===== src/rtl/tilt_seq_pkg.sv =====
// rtl/tilt_seq_pkg.sv - shared widths, defaults and FSM encoding for the tilt sequencer
package tilt_pkg;

  localparam int CRD_W         = 24;
  localparam int ACC_W         = 16;
  localparam int MAG_SCALE_DEF = 19898;

  typedef enum logic [2:0] {
    IDLE,
    ROLL_REQ,
    ROLL_WAIT,
    MAG,
    PITCH_REQ,
    PITCH_WAIT,
    OUT
  } state_t;

  function automatic logic signed [CRD_W-1:0] sext_acc(input logic signed [ACC_W-1:0] v);
    return {{(CRD_W-ACC_W){v[ACC_W-1]}}, v};
  endfunction

endpackage


===== src/rtl/tilt_seq_if.sv =====
// rtl/tilt_seq_if.sv - CORDIC start/done operand and result bus
interface tilt_seq_if import tilt_pkg::*; ();

  logic signed [CRD_W-1:0] crd_x;
  logic signed [CRD_W-1:0] crd_y;
  logic                    crd_start;
  logic                    crd_done;
  logic signed [CRD_W-1:0] crd_angle;
  logic signed [CRD_W-1:0] crd_magnitude;

  modport master (
    output crd_x, crd_y, crd_start,
    input  crd_done, crd_angle, crd_magnitude
  );

  modport slave (
    input  crd_x, crd_y, crd_start,
    output crd_done, crd_angle, crd_magnitude
  );

endinterface


===== src/rtl/mag_comp.sv =====
// rtl/mag_comp.sv - registered signed x unsigned Q1.15 CORDIC gain compensation
module mag_comp import tilt_pkg::*; #(
  parameter int SCALE = MAG_SCALE_DEF
) (
  input  logic                    clk,
  input  logic                    rst_n,
  input  logic                    en,
  input  logic signed [CRD_W-1:0] m,
  output logic signed [CRD_W-1:0] mc
);

  localparam logic signed [16:0] SCALE_S = 17'(SCALE);

  logic signed [CRD_W+16:0] prod;

  assign prod = m * SCALE_S;

  always_ff @(posedge clk or negedge rst_n) begin
    if (!rst_n) begin
      mc <= '0;
    end else if (en) begin
      mc <= CRD_W'(prod >>> 15);
    end
  end

endmodule


===== src/rtl/tilt_seq.sv =====
// rtl/tilt_seq.sv - two-pass CORDIC sequencer turning accelerometer samples into roll/pitch
module tilt_seq import tilt_pkg::*; #(
  parameter int MAG_SCALE   = MAG_SCALE_DEF,
  parameter int TIMEOUT_CYC = 255
) (
  input  logic                    clk,
  input  logic                    rst_n,
  input  logic                    acc_valid,
  output logic                    acc_ready,
  input  logic signed [ACC_W-1:0] acc_x,
  input  logic signed [ACC_W-1:0] acc_y,
  input  logic signed [ACC_W-1:0] acc_z,
  tilt_seq_if.master              crd,
  output logic signed [CRD_W-1:0] roll,
  output logic signed [CRD_W-1:0] pitch,
  output logic                    tilt_valid,
  output logic                    tilt_err
);

  localparam int              CNT_W = $clog2(TIMEOUT_CYC + 1);
  localparam logic [CNT_W-1:0] LAST = CNT_W'(TIMEOUT_CYC - 1);

  state_t                  state, state_nx;
  logic                    done_q;
  logic                    done_edge;
  logic                    in_wait;
  logic                    expired;
  logic [CNT_W-1:0]        cnt;
  logic signed [ACC_W-1:0] ax_r;
  logic signed [CRD_W-1:0] roll_n;
  logic signed [CRD_W-1:0] m_r;
  logic signed [CRD_W-1:0] mc;
  logic signed [CRD_W-1:0] crd_x_r;
  logic signed [CRD_W-1:0] crd_y_r;
  logic                    sel_pitch;

  assign done_edge = crd.crd_done & ~done_q;
  assign in_wait   = (state == ROLL_WAIT) || (state == PITCH_WAIT);
  assign expired   = (cnt == LAST) && !done_edge;

  // Pass-2 x operand comes straight from the scaler register, which holds until the next MAG.
  assign crd.crd_x = sel_pitch ? mc : crd_x_r;
  assign crd.crd_y = crd_y_r;

  always_ff @(posedge clk or negedge rst_n) begin
    if (!rst_n) begin
      state <= IDLE;
    end else begin
      state <= state_nx;
    end
  end

  always_comb begin
    state_nx      = state;
    acc_ready     = 1'b0;
    crd.crd_start = 1'b0;
    tilt_valid    = 1'b0;
    case (state)
      IDLE: begin
        acc_ready = 1'b1;
        if (acc_valid) state_nx = ROLL_REQ;
      end
      ROLL_REQ: begin
        crd.crd_start = 1'b1;
        state_nx      = ROLL_WAIT;
      end
      ROLL_WAIT: begin
        if (done_edge)    state_nx = MAG;
        else if (expired) state_nx = IDLE;
      end
      MAG: state_nx = PITCH_REQ;
      PITCH_REQ: begin
        crd.crd_start = 1'b1;
        state_nx      = PITCH_WAIT;
      end
      PITCH_WAIT: begin
        if (done_edge)    state_nx = OUT;
        else if (expired) state_nx = IDLE;
      end
      OUT: begin
        tilt_valid = 1'b1;
        state_nx   = IDLE;
      end
      default: state_nx = IDLE;
    endcase
  end

  always_ff @(posedge clk or negedge rst_n) begin
    if (!rst_n) begin
      done_q    <= 1'b0;
      cnt       <= '0;
      tilt_err  <= 1'b0;
      ax_r      <= '0;
      roll_n    <= '0;
      m_r       <= '0;
      crd_x_r   <= '0;
      crd_y_r   <= '0;
      sel_pitch <= 1'b0;
      roll      <= '0;
      pitch     <= '0;
    end else begin
      done_q   <= crd.crd_done;
      tilt_err <= in_wait && expired;
      if (crd.crd_start) cnt <= '0;
      else if (in_wait)  cnt <= cnt + CNT_W'(1);
      case (state)
        IDLE: if (acc_valid) begin
          ax_r      <= acc_x;
          crd_x_r   <= sext_acc(acc_z);
          crd_y_r   <= sext_acc(acc_y);
          sel_pitch <= 1'b0;
        end
        ROLL_WAIT: if (done_edge) begin
          roll_n <= crd.crd_angle;
          m_r    <= crd.crd_magnitude;
        end
        MAG: begin
          crd_y_r   <= -sext_acc(ax_r);
          sel_pitch <= 1'b1;
        end
        PITCH_WAIT: if (done_edge) begin
          roll  <= roll_n;
          pitch <= crd.crd_angle;
        end
        default: ;
      endcase
    end
  end

  mag_comp #(.SCALE(MAG_SCALE)) u_mag_comp (
    .clk   (clk),
    .rst_n (rst_n),
    .en    (state == MAG),
    .m     (m_r),
    .mc    (mc)
  );

endmodule


===== src/flat_wrapper.sv =====
// flat-port wrapper written by rule: the top's interface ports become plain ports
module tilt_seq_flat import tilt_pkg::*;
#(
  parameter int MAG_SCALE   = MAG_SCALE_DEF,
  parameter int TIMEOUT_CYC = 255
)
  (clk, rst_n, acc_valid, acc_ready, acc_x, acc_y, acc_z, roll, pitch, tilt_valid, tilt_err, crd_crd_x, crd_crd_y, crd_crd_start, crd_crd_done, crd_crd_angle, crd_crd_magnitude);
  tilt_seq_if crd_i ();
  input  logic clk;
  input  logic rst_n;
  input  logic acc_valid;
  output logic acc_ready;
  input  logic signed [ACC_W-1:0] acc_x;
  input  logic signed [ACC_W-1:0] acc_y;
  input  logic signed [ACC_W-1:0] acc_z;
  output logic signed [CRD_W-1:0] roll;
  output logic signed [CRD_W-1:0] pitch;
  output logic tilt_valid;
  output logic tilt_err;
  output wire logic [$bits(crd_i.crd_x)-1:0] crd_crd_x;
  output wire logic [$bits(crd_i.crd_y)-1:0] crd_crd_y;
  output wire logic [$bits(crd_i.crd_start)-1:0] crd_crd_start;
  input wire logic [$bits(crd_i.crd_done)-1:0] crd_crd_done;
  input wire logic [$bits(crd_i.crd_angle)-1:0] crd_crd_angle;
  input wire logic [$bits(crd_i.crd_magnitude)-1:0] crd_crd_magnitude;
  assign crd_crd_x = crd_i.crd_x;
  assign crd_crd_y = crd_i.crd_y;
  assign crd_crd_start = crd_i.crd_start;
  assign crd_i.crd_done = crd_crd_done;
  assign crd_i.crd_angle = crd_crd_angle;
  assign crd_i.crd_magnitude = crd_crd_magnitude;
  tilt_seq #(.MAG_SCALE(MAG_SCALE), .TIMEOUT_CYC(TIMEOUT_CYC)) u_core (.clk(clk), .rst_n(rst_n), .acc_valid(acc_valid), .acc_ready(acc_ready), .acc_x(acc_x), .acc_y(acc_y), .acc_z(acc_z), .crd(crd_i), .roll(roll), .pitch(pitch), .tilt_valid(tilt_valid), .tilt_err(tilt_err));
endmodule

===== config.mk =====
export PLATFORM = asap7
export DESIGN_NAME = tilt_seq_flat
export DESIGN_NICKNAME = d
export VERILOG_FILES = /design/src/rtl/tilt_seq_pkg.sv /design/src/rtl/tilt_seq_if.sv /design/src/rtl/mag_comp.sv /design/src/rtl/tilt_seq.sv /design/src/flat_wrapper.sv
export SDC_FILE = /design/constraint.sdc
export NUM_CORES = 1
export LEC_CHECK = 0
export BUFFER_PORTS_ARGS = -buffer_cell BUFx2_ASAP7_75t_R
export CAP_MARGIN = 40
export CORE_ASPECT_RATIO = 1.4
export CORE_MARGIN = 1
export CORE_UTILIZATION = 39
export CORNER = BC
export CTS_CLUSTER_DIAMETER = 5
export CTS_CLUSTER_SIZE = 30
export DETAILED_ROUTE_END_ITERATION = 8
export SLEW_MARGIN = 40
export SYNTH_ARGS = -nofsm -noshare
export SYNTH_HDL_FRONTEND = slang
export SYNTH_SLANG_ARGS = --single-unit

===== constraint.sdc =====
# times in ps, capacitances in fF
create_clock -name clk -period 1290 [get_ports clk]
set_input_delay 0 -clock clk [delete_from_list [all_inputs] [get_ports clk]]
set_output_delay 0 -clock clk [all_outputs]
set_load 5 [all_outputs]

Word-level counts from Yosys, hierarchy flattened
Cells that the tools add are included.

word-level totals
  bits of input ports = 100
  register bits after elaboration = 190
  word-level logic and storage cells = 53
  output and inout bits = 100

cells by class
  multiplexer cells = 15
  bitwise operators = 2
  multiply operators = 1
  equal/unequal tests = 8
  add/sub/neg operators = 2
  reduce and logical (&&, ||, !) cells = 12

operators by type and width
  operator                  count
  $mux W24                  2
  $pmux W24 S2              1
  $mul A24 B15 Y38 const B  1
  $neg A16 Y24              1
  $pmux W3 S6               1
  $mux W8                   2
  $mux W3                   4
  $eq A3 B3 Y1 const B      3
  $add A8 B1 Y8 const B     1
  $eq A8 B8 Y1 const B      1
  $reduce_and A2 Y1         4
  $eq A3 B2 Y1 const B      2
  $mux W1                   4
  $reduce_bool A2 Y1        2
  $eq A3 B1 Y1 const B      1
  $logic_not A3 Y1          1
  $logic_and A1 B1 Y1       2
  $ne A2 B2 Y1 const B      1
  $pmux W1 S2               1
  $reduce_or A2 Y1          1
  $and A1 B1 Y1             1
  $logic_not A1 Y1          1
  $logic_or A1 B1 Y1        1
  $not A1 Y1                1

Depth between registers and ports, before layout
Gate-level depths: netlist (run 1).

  depth in word-level cells = 7
  gate-level depth with buffers = 23
  mapped depth without buffers = 22

By module
Synthesis (run 1) repeated with hierarchy kept, for this count alone.

unflattened totals
  cell total of the unflattened synthesis = 1885
  area, all modules = 239.622 µm²

by module, submodules not included
  module    area an instance (µm²)  cells an instance  sequential area each (µm²)  times used
  mag_comp  129.485                 1141               9.098                       1
  tilt_seq  110.137                 744                60.274                      1

Worst setup path after synthesis (run 1)
Ideal clock, no wire load.

  path type = register to register
  start = register u_core.m_r[21]
  end = register u_core.u_mag_comp.mc[21]
  required time = 1275.3 ps
  slack = 704.2 ps
  data arrival time = 571.1 ps
  clock period less this slack = 585.8 ps
  setup time = 14.7 ps
  buffers on the path = 2
  cell stages (with the launch flop) = 23
  cells stage by stage = DFFASRHQNx1 > BUFx2 > BUFx2 > XNOR2x2 > FAx1 > FAx1 > INVx1 > FAx1 > INVx1 > FAx1 > INVx1 > FAx1 > OR2x2 > MAJx2 > MAJx2 > MAJx2 > OA21x2 > MAJx2 > AO21x1 > OAI21x1 > OR2x2 > OA211x2 > OA31x2

between the ends
  cells in the longest elaborated chain, start to end = 1

ends and longest elaborated chain
  what                      RTL line         RTL
  start: declaration        tilt_seq.sv:31   logic signed [CRD_W-1:0] m_r;
  start signal: assignment  tilt_seq.sv:115  m_r <= crd.crd_magnitude;
  $mul A24 B15 Y38          mag_comp.sv:16   assign prod = m * SCALE_S;
  end signal: assignment    mag_comp.sv:22   mc <= CRD_W'(prod >>> 15);
  end: declaration          mag_comp.sv:9    output logic signed [CRD_W-1:0] mc

Every way passes these cells.
A chain may end at the register's enable or synchronous reset.

Final worst setup path (run 1)
  start = register u_core.m_r[23]
  end = register u_core.u_mag_comp.mc[21]

The elaborated chain is that of the path after synthesis.

==> impl_metrics.env, run 1 <==
export IMPL_rows=108
export IMPL_fmax_mhz=1510
export IMPL_die_w_um=22.9
export IMPL_core_area_um2=609
export IMPL_cp_end_kind="flip-flop"
export IMPL_cp_data_arrival_time_ps=709
export IMPL_grtUsageTotal=0.0907
export IMPL_dr_total_vias=18020
export IMPL_maxCapViolCount=0
export IMPL_drt_wl_total_um=5270
export IMPL_synthFlopType="DFFASRHQNx1"
export IMPL_drt_initial_drc_count=395
export IMPL_critPathKind="reg2reg"
export IMPL_syn_avg_cell_area_um2=0.128
export IMPL_fp_dieH_um=31.3
export IMPL_cts_sinks=183
export IMPL_die_area_um2=718
export IMPL_fin_crit_sh=0.514
export IMPL_cts_buffers=17
export IMPL_hold_class="in2reg"
export IMPL_grt_overflow_total=0
export IMPL_synth_seq_cells=183
export IMPL_viasPerCell=6.20
export IMPL_synth_warning_count=1
export IMPL_critPathRequiredTime_ps=1337
export IMPL_period_minus_slack_ps=663
export IMPL_setup_viol=0
export IMPL_hpwl_um=3890
export IMPL_initial_core_util=0.393
export IMPL_clk_latency_ps=70
export IMPL_slew_headroom=0.536
export IMPL_clk_pin_slew_ps=14
export IMPL_tns_ps=0
export IMPL_antenna_cells=0
export IMPL_finalHoldViolCount=0
export IMPL_avgRoutedWirePerCell_um=1.81
export IMPL_grt_pass1_wl_um=8620
export IMPL_tightest_slew_ps=149
export IMPL_io_pins=200
export IMPL_synthesis_area_um2=239
export IMPL_port_buffer_count=199
export IMPL_yosysSeqAreaShare=0.290
export IMPL_drive_gt1_frac=0.462
export IMPL_grt_max_degree=104
export IMPL_synth_cells=1875
export IMPL_drt_pass1_iterations=4
export IMPL_cts_tree="built"
export IMPL_area_growth_pct=29.2
export IMPL_num_nets_final=2911
export IMPL_gp_congestion=0.599
export IMPL_async_reset_ff_frac=1.00
export IMPL_yosysUniqueCellTypes=39
export IMPL_rsz0062_at_grt="false"
export IMPL_cts_htree_levels=4
export IMPL_maxSlewViolCount=0
export IMPL_crit_fanout=25
export IMPL_cts_root_buf="BUFx8"
export IMPL_grt_pass1_vias=17425
export IMPL_status="complete, no violations"
export IMPL_critPathLaunchType="flip-flop"
export IMPL_antenna_left=0
export IMPL_post_route_drc_count=0
export IMPL_cts_buffer_depth=2
export IMPL_fin_skew_ps=13.8
-- logic make-up (layout without fill, tap and decap cells) --
group | after synthesis | count (layout) | synth area share
AOI/OAI and AO/OA | 383 | 383 | 0.166
xor gates and xnor gates | 186 | 186 | 0.125
and+or+nand+nor | 505 | 505 | 0.187
DFF | 183 | 183 | 0.290
adders and majority gates | 178 | 178 | 0.138
buffers and inverters | 439 | 1072 | 0.0930
other | 1 | 183 | 0.000183
-- registers in the layout, summed over array words and instances, names as in the netlist, 3 cells and up --
name / count
u_core.ax_r: 16
u_core.roll_n: 24
u_core.crd_x_r: 16
u_core.m_r: 24
u_core.u_mag_comp.mc: 24
u_core.crd.crd_y: 17
u_core.cnt: 8
u_core.roll: 24
u_core.pitch: 24
u_core.state: 3
-- area by class of cell --
cell class                 instances  area [µm²]
clock buffer                      18        5.54
clock inverter                    14        4.10
fill                            3008         300
inverter                         340        14.9
multi-input combinational       1252         148
sequential                       183        69.4
tap                              216        6.30
tie                              183        8.00
timing repair buffer             700        53.3
-- what timing repair did --
action                    4_1_cts  5_1_grt
hold buffers                  474       13
setup buffers                   0        0
hold endpoints to repair      210       18
-- metal layers --
layer	routed length (µm)	GRT usage
M7	0	0
M4	414	0.0254
M3	2830	0.201
M2	1960	0.196
M6	0	0
M5	73	0.0164
-- critical path, stage by stage, from the launching register on --
cell         delay, ps
DFFASRHQNx1         95
INVx2               83
XNOR2x2             41
FAx1                45
FAx1                47
INVx1               14
FAx1                30
INVx1               14
FAx1                76
XOR2x2              49
NAND2x1             14
OA21x2              21
MAJx2               19
AO21x1              18
OAI21x1              9
OR2x2               20
OA211x2             19
OA31x2              19
-- placed cells by master, fill, tap and decap left out, drive strengths merged, types with 23 or more instances in the layout --
cell type,instances
AOI21,23
TIEHI,183
AND2,95
OA21,98
AND3,46
OR2,36
XOR2,49
OAI21,33
OR3,44
FA,134
MAJ,44
BUF,718
NAND2,113
NOR2,145
AO21,158
XNOR2,137
INV,343
DFFASRHQN,183
OA211,45
-- metrics by stage --
stage / setup slack (ps) / cell area, µm² / hold slack (ps) / util / instances
6_report: 627 / 309 / 2.21 / 0.507 / 2906
5_1_grt: 601 / 309 / 0.268 / 0.507 / 2906
4_1_cts: 634 / 307 / 0.433 / 0.504 / 2889
3_5_place_dp: 639 / 263 / 3.17 / 0.431 / 2383
3_3_place_gp: 596 / 261 / 2.99 / 0.429 / 2378
2_1_floorplan: 704 / 247 / -16.9 / - / 2057
-- worst paths after layout --
path / startpoint / depth (start not counted) / slack [ps] / end
worst max-delay path: u_core.m_r[23]$_DFFE_PN0P_ / 17 / 627 / u_core.u_mag_comp.mc[21]$_DFFE_PN0P_
worst min-delay path: crd_crd_magnitude[5] / 7 / 2 / u_core.m_r[5]$_DFFE_PN0P_
worst max register to register: u_core.m_r[23]$_DFFE_PN0P_ / 17 / 627 / u_core.u_mag_comp.mc[21]$_DFFE_PN0P_
worst min register to register: u_core.u_mag_comp.mc[22]$_DFFE_PN0P_ / 1 / 39 / u_core.u_mag_comp.mc[22]$_DFFE_PN0P_
max in group asynchronous: rst_n / 8 / 1180 / u_core.m_r[6]$_DFFE_PN0P_
min in group asynchronous: rst_n / 7 / 10 / u_core.cnt[7]$_DFFE_PN0P_
-- Yosys cell counts, types with 7 or more instances --
library cell,n,share of area
AND2x2,95,0.035
AND3x1,45,0.016
AND4x1,7,0.0030
AO21x1,158,0.058
AOI21x1,23,0.011
BUFx2,96,0.029
DFFASRHQNx1,183,0.29
FAx1,134,0.11
INVx1,340,0.062
MAJx2,44,0.024
NAND2x1,113,0.041
NOR2x1,145,0.053
OA211x2,45,0.022
OA21x2,98,0.042
OAI21x1,33,0.016
OR2x2,36,0.013
OR3x1,44,0.016
OR4x1,11,0.0047
XNOR2x2,134,0.090
XOR2x2,49,0.033
Power of run 1 is not shown: default switching activity piles up to over one toggle a cycle in this logic, so the estimate is an artifact.
==> run 2, diff against run 1 <==
==> constraint.sdc (replaced) <==
# times in ps, capacitances in fF
create_clock -name clk -period 636 [get_ports clk]
set_input_delay 0 -clock clk [delete_from_list [all_inputs] [get_ports clk]]
set_output_delay 0 -clock clk [all_outputs]
set_load 5 [all_outputs]
==> run 2 against run 1 <==
Design area rose by 0.46%. Die area did not move. Global-route usage rose by 0.31 points. Sequential share of layout area fell by 0.10 points. Setup slack got worse by 590 ps. Via count rose by 1.0%. Cell count rose by 0.65%. Sequential cell count did not move. Clock skew fell by 7.9 ps. Critical path type unchanged. Largest cell class unchanged.
==> impl_metrics.env, run 2 (synthesis results as in run 1) <==
export IMPL_drt_wl_total_um=5370
export IMPL_crit_path_top_delay_cell="DFFASRHQNx1"
export IMPL_hold_class="in2reg"
export IMPL_antenna_left=0
export IMPL_wl_m4_um=457
export IMPL_drt_pass1_iterations=4
export IMPL_clk_pin_slew_ps=13
export IMPL_cpMostUsedCell="FAx1"
export IMPL_cts_buffers=17
export IMPL_initial_core_util=0.393
export IMPL_drt_initial_drc_count=275
export IMPL_num_nets_final=2930
export IMPL_maxSlewViolCount=0
export IMPL_period_minus_slack_ps=603
export IMPL_fin_skew_ps=5.90
export IMPL_die_area_um2=718
export IMPL_regArea_um2=69.4
export IMPL_final_cell_mix="672 x BUFx2, 340 x INVx1, 183 x DFFASRHQNx1, 183 x TIEHIx1, 158 x AO21x1"
export IMPL_routed_wl_m3_um=2890
export IMPL_cts_htree_levels=4
export IMPL_whs_path_depth=7
export IMPL_cts_root_buf="BUFx8"
export IMPL_core_area_um2=609
export IMPL_cts_tree="built"
export IMPL_grt_max_degree=74
export IMPL_layout_commonest_cell="BUFx2"
export IMPL_tns_ps=0
export IMPL_fp_dieH_um=31.3
export IMPL_hpwl_um=4010
export IMPL_fin_crit_sh=0.948
export IMPL_cts_buffer_depth=2
export IMPL_fmax_mhz=1660
export IMPL_dr_total_vias=18204
export IMPL_r2r_cells=21
export IMPL_post_route_drc_count=0
export IMPL_tightest_slew_ps=160
export IMPL_clk_latency_ps=63
export IMPL_area_growth_pct=29.8
export IMPL_slowest_delay_ps=70
export IMPL_critPathRequiredTime_ps=681
export IMPL_avgRoutedWirePerCell_um=1.83
export IMPL_port_buffer_count=199
export IMPL_status="complete, no violations"
export IMPL_critPathKind="reg2reg"
export IMPL_grt_pass1_vias=17633
export IMPL_slew_headroom=0.499
export IMPL_critPathTopFamily="adder cells"
export IMPL_cp_end_kind="flip-flop"
export IMPL_crit_fanout=9
export IMPL_multi_input_area_um2=148
export IMPL_setup_viol=0
export IMPL_die_w_um=22.9
export IMPL_maxCapViolCount=0
export IMPL_cp_data_arrival_time_ps=648
export IMPL_grt_overflow_total=0
export IMPL_critPathLaunchType="flip-flop"
export IMPL_io_pins=200
export IMPL_gp_congestion=0.593
export IMPL_grtUsageTotal=0.0939
export IMPL_m2Wirelength_um=1930
export IMPL_antenna_cells=0
export IMPL_n_fill_cell=3003
export IMPL_critPathBufInv=4
export IMPL_grt_pass1_wl_um=8860
export IMPL_crit_chain="NOR2x1 -> INVx1 -> FAx1 -> FAx1 -> INVx1 -> FAx1 -> INVx1 -> FAx1 -> INVx1 -> FAx1 -> OR2x2 -> MAJx2 -> MAJx2 -> MAJx2 -> OA21x2 -> MAJx2 -> AO21x1 -> OAI21x1 -> OR2x2 -> OA211x2 -> OA31x2"
export IMPL_rows=108
export IMPL_path_depth=21
export IMPL_cts_sinks=183
export IMPL_finalHoldViolCount=0
export IMPL_rsz0062_at_grt="false"
export IMPL_drive_gt1_frac=0.466
export IMPL_viasPerCell=6.22
==> run 2: changes by cell type in the layout (fill, tap and decap cells not counted), sizes merged <==
cell     delta
BUF        +20
CKINVDC     -1
==> run 2: repair_timing <==
action | 4_1_cts | 5_1_grt
hold buffers | 473 | 2
setup buffers | 0 | 0
resized for setup | 0 | 0
hold endpoints to repair | 218 | 6
endpoints found under the setup margin | 0 | 0
==> run 2: layout make-up <==
| type | count | area share |
|---|---|---|
| Tap cell | 216 | 0.0203 |
| Tie cell | 183 | 0.0258 |
| Clock inverter | 13 | 0.0116 |
| Inverter | 340 | 0.0479 |
| Sequential cell | 183 | 0.223 |
| Clock buffer | 19 | 0.0186 |
| Multi-Input combinational cell | 1252 | 0.476 |
| Timing Repair Buffer | 719 | 0.177 |
==> run 2: worst register-to-register path, delay by kind of cell, from the launching register on <==
family	cells	stage delay (ps)
compound gates	5	85
fa+ha+maj	9	289
buf+inv	4	65
flops	1	70
simple gates	3	78
==> run 2: metrics by stage <==
step	hold slack (ps)	instance area, µm²	util	setup WS, ps	std cells
CTS	0.173	309	0.507	27.9	2919
global route	0.311	311	0.510	4.11	2925
global placement	3.07	264	0.434	42.7	2411
detailed placement	3.50	265	0.435	36.2	2414
floorplan	-16.9	247	-	50.2	2057
finish	2.83	311	0.510	33.0	2925
==> run 2: worst paths after layout <==
check	start	to	slack, ps
max	u_core.m_r[17]$_DFFE_PN0P_	u_core.u_mag_comp.mc[21]$_DFFE_PN0P_	33
min	acc_y[0]	u_core.crd.crd_y[0]$_DFFE_PN0P_	3
max reg2reg	u_core.m_r[17]$_DFFE_PN0P_	u_core.u_mag_comp.mc[21]$_DFFE_PN0P_	33
min reg2reg	u_core.u_mag_comp.mc[22]$_DFFE_PN0P_	u_core.u_mag_comp.mc[22]$_DFFE_PN0P_	39
max in group asynchronous	rst_n	u_core.m_r[5]$_DFFE_PN0P_	516
min in group asynchronous	rst_n	u_core.ax_r[10]$_DFFE_PN0P_	5
==> run 2: metal layers <==
layer	vias up	global-route usage	share of wire
M1	7044	-	-
M2	10228	0.202	0.36
M3	868	0.208	0.54
M4	64	0.0271	0.085
M5	0	0.0176	0.016
M6	0	0	0
M7	-	0	0
Power of run 2 is left out for the same reason.
==> run 3, diff against run 2 <==
--- a/config.mk
+++ b/config.mk
@@ -5,6 +5,7 @@
 export SDC_FILE = /design/constraint.sdc
 export NUM_CORES = 1
 export LEC_CHECK = 0
+export ABC_AREA = 1
 export BUFFER_PORTS_ARGS = -buffer_cell BUFx2_ASAP7_75t_R
 export CAP_MARGIN = 40
 export CORE_ASPECT_RATIO = 1.4
==> run 3 against run 2 <==
Design area down 4.4%. Largest cell class unchanged. Clock skew up 5.4 ps. Critical path depth up 1. Setup slack improved by 29 ps. Maximum frequency rose by 5.1%.
==> impl_metrics.env, run 3 <==
export IMPL_postCtsSetupRepairBufs=0
export IMPL_yosysSeqAreaShare=0.301
export IMPL_grt_pass1_wl_um=8430
export IMPL_viasPerCell=6.11
export IMPL_cp_data_arrival_time_ps=618
export IMPL_tns_ps=0
export IMPL_critPathKind="reg2reg"
export IMPL_grt_overflow_total=0
export IMPL_cts_sinks=183
export IMPL_routed_wl_m3_um=2790
export IMPL_clk_pin_slew_ps=16
export IMPL_period_minus_slack_ps=574
export IMPL_cts_tree="built"
export IMPL_cp_end_kind="flip-flop"
export IMPL_wl_m4_um=424
export IMPL_layout_commonest_cell="BUFx2"
export IMPL_finalHoldViolCount=0
export IMPL_async_reset_ff_frac=1.00
export IMPL_area_growth_pct=28.8
export IMPL_hpwl_um=3960
export IMPL_r2r_cells=22
export IMPL_port_buffer_count=199
export IMPL_hold_path_startpoint="crd_crd_angle[20]"
export IMPL_synth_cells=1870
export IMPL_rows=106
export IMPL_synth_common_cells="411 x INVx1, 244 x AO21x1, 198 x NOR2x1"
export IMPL_synthesis_area_um2=230
export IMPL_n_fill_cell=2983
export IMPL_drt_initial_drc_count=396
export IMPL_yosysTopAreaCellShare=0.301
export IMPL_critPathLaunchType="flip-flop"
export IMPL_post_route_drc_count=0
export IMPL_die_w_um=22.5
export IMPL_crit_reg2reg_launch="u_core.m_r[17]$_DFFE_PN0P_"
export IMPL_synth_seq_cells=183
export IMPL_critPathRequiredTime_ps=681
export IMPL_crit_start="u_core.m_r[17]$_DFFE_PN0P_"
export IMPL_cts_buffer_depth=2
export IMPL_synth_warning_count=1
export IMPL_r2r_end="u_core.u_mag_comp.mc[20]$_DFFE_PN0P_"
export IMPL_status="complete, no violations"
export IMPL_synth_area_leader_cell="DFFASRHQNx1"
export IMPL_rsz0062_at_grt="false"
export IMPL_drive_gt1_frac=0.376
export IMPL_yosys_top_cells_area="DFFASRHQNx1 30%, FAx1 12%, AO21x1 9.3%"
export IMPL_syn_avg_cell_area_um2=0.123
export IMPL_clk_latency_ps=68
export IMPL_synthFlopType="DFFASRHQNx1"
export IMPL_cts_root_buf="BUFx8"
export IMPL_yosysUniqueCellTypes=46
export IMPL_crit_fanout=11
export IMPL_dr_total_vias=17555
export IMPL_num_nets_final=2883
export IMPL_initial_core_util=0.392
export IMPL_fmax_mhz=1740
export IMPL_grtUsageTotal=0.0928
export IMPL_die_area_um2=694
export IMPL_slew_headroom=0.432
export IMPL_tightest_slew_ps=182
export IMPL_hold_class="in2reg"
export IMPL_maxCapViolCount=0
export IMPL_grt_pass1_vias=17309
export IMPL_r2r_setup_slack_ps=62
export IMPL_maxSlewViolCount=0
export IMPL_setup_viol=0
export IMPL_fin_skew_ps=11.3
export IMPL_io_pins=200
export IMPL_avgRoutedWirePerCell_um=1.78
export IMPL_cts_htree_levels=4
export IMPL_drt_pass1_iterations=4
export IMPL_gp_congestion=0.578
export IMPL_final_cell_mix="639 x BUFx2, 411 x INVx1, 244 x AO21x1"
export IMPL_core_area_um2=587
export IMPL_drt_wl_total_um=5130
export IMPL_synth_most_common_cell="INVx1"
export IMPL_crit_end="u_core.u_mag_comp.mc[20]$_DFFE_PN0P_"
export IMPL_cts_buffers=17
export IMPL_fp_dieH_um=30.8
export IMPL_antenna_left=0
export IMPL_m2Wirelength_um=1800
export IMPL_fin_crit_sh=0.902
export IMPL_antenna_cells=0
export IMPL_grt_max_degree=53
## run 3: cell families after synthesis
family          synth area share
buf+inv                    0.108
flops                      0.301
other cells             0.000190
compound gates             0.171
xor+xnor                  0.0987
simple gates               0.201
fa+ha+maj                  0.120
## run 3: worst min path at each step
stage	slack, ps	to	cells past startpoint
floorplan	-17	u_core.ax_r[0]$_DFFE_PN0P_	0
global placement	2	u_core.done_q$_DFF_PN0_	1
detailed placement	2	u_core.done_q$_DFF_PN0_	1
CTS	0.4	u_core.crd.crd_y[6]$_DFFE_PN0P_	6
global route	2	u_core.pitch[13]$_DFFE_PN0P_	7
finish	3	u_core.pitch[20]$_DFFE_PN0P_	7
## run 3: cell type report
| type | count | area [µm²] | area share |
|---|---|---|---|
| Multi-Input combinational cell | 1189 | 136 | 0.459 |
| Sequential cell | 183 | 69.4 | 0.234 |
| Timing Repair Buffer | 660 | 50.1 | 0.169 |
| Inverter | 415 | 18.3 | 0.0616 |
| Tie cell | 183 | 8.00 | 0.0270 |
| Tap cell | 212 | 6.18 | 0.0208 |
| Clock buffer | 19 | 5.45 | 0.0184 |
| Clock inverter | 13 | 3.19 | 0.0108 |
## run 3: stage by stage
step                      instance area (µm²)  utilization  setup WS [ps]  hold WS, ps  std cells
after CTS                                 296        0.505           68.1        0.424       2870
after global routing                      297        0.505           38.5         1.80       2874
final                                     297        0.505           62.3         2.50       2874
after detailed placement                  256        0.436           71.7         2.16       2401
after floorplan                           238            -            106        -16.9       2052
after global placement                    253        0.432           82.3         2.10       2391
## run 3: per-layer routing
layer | GRT usage | share of wire | vias to the layer above
M1 | - | - | 6808
M2 | 0.196 | 0.35 | 9854
M3 | 0.211 | 0.54 | 810
M4 | 0.0209 | 0.083 | 83
M5 | 0.0199 | 0.022 | 0
M6 | 0 | 0 | 0
M7 | 0 | 0 | -
## run 3: repair_timing
item                      4_1_cts  5_1_grt
hold endpoints to repair      224        2
hold buffers                  437        2
resized for setup               0        0
## run 3: worst max-delay path: stages (launching register included)
cell and delay (ps):
DFFASRHQNx1 73, NOR2x1 33, INVx1 24, FAx1 55
FAx1 42, INVx1 15, FAx1 31, INVx1 13
FAx1 30, INVx1 13, FAx1 51, XOR2x2 39
AND2x2 19, AO21x1 17, AND2x2 15, OR3x1 13
INVx1 6, AND2x2 16, INVx1 8, AOI21x1 8
NOR3x1 10, OAI21x1 9, NAND2x1 10
Power of run 3 is left out for the same reason.
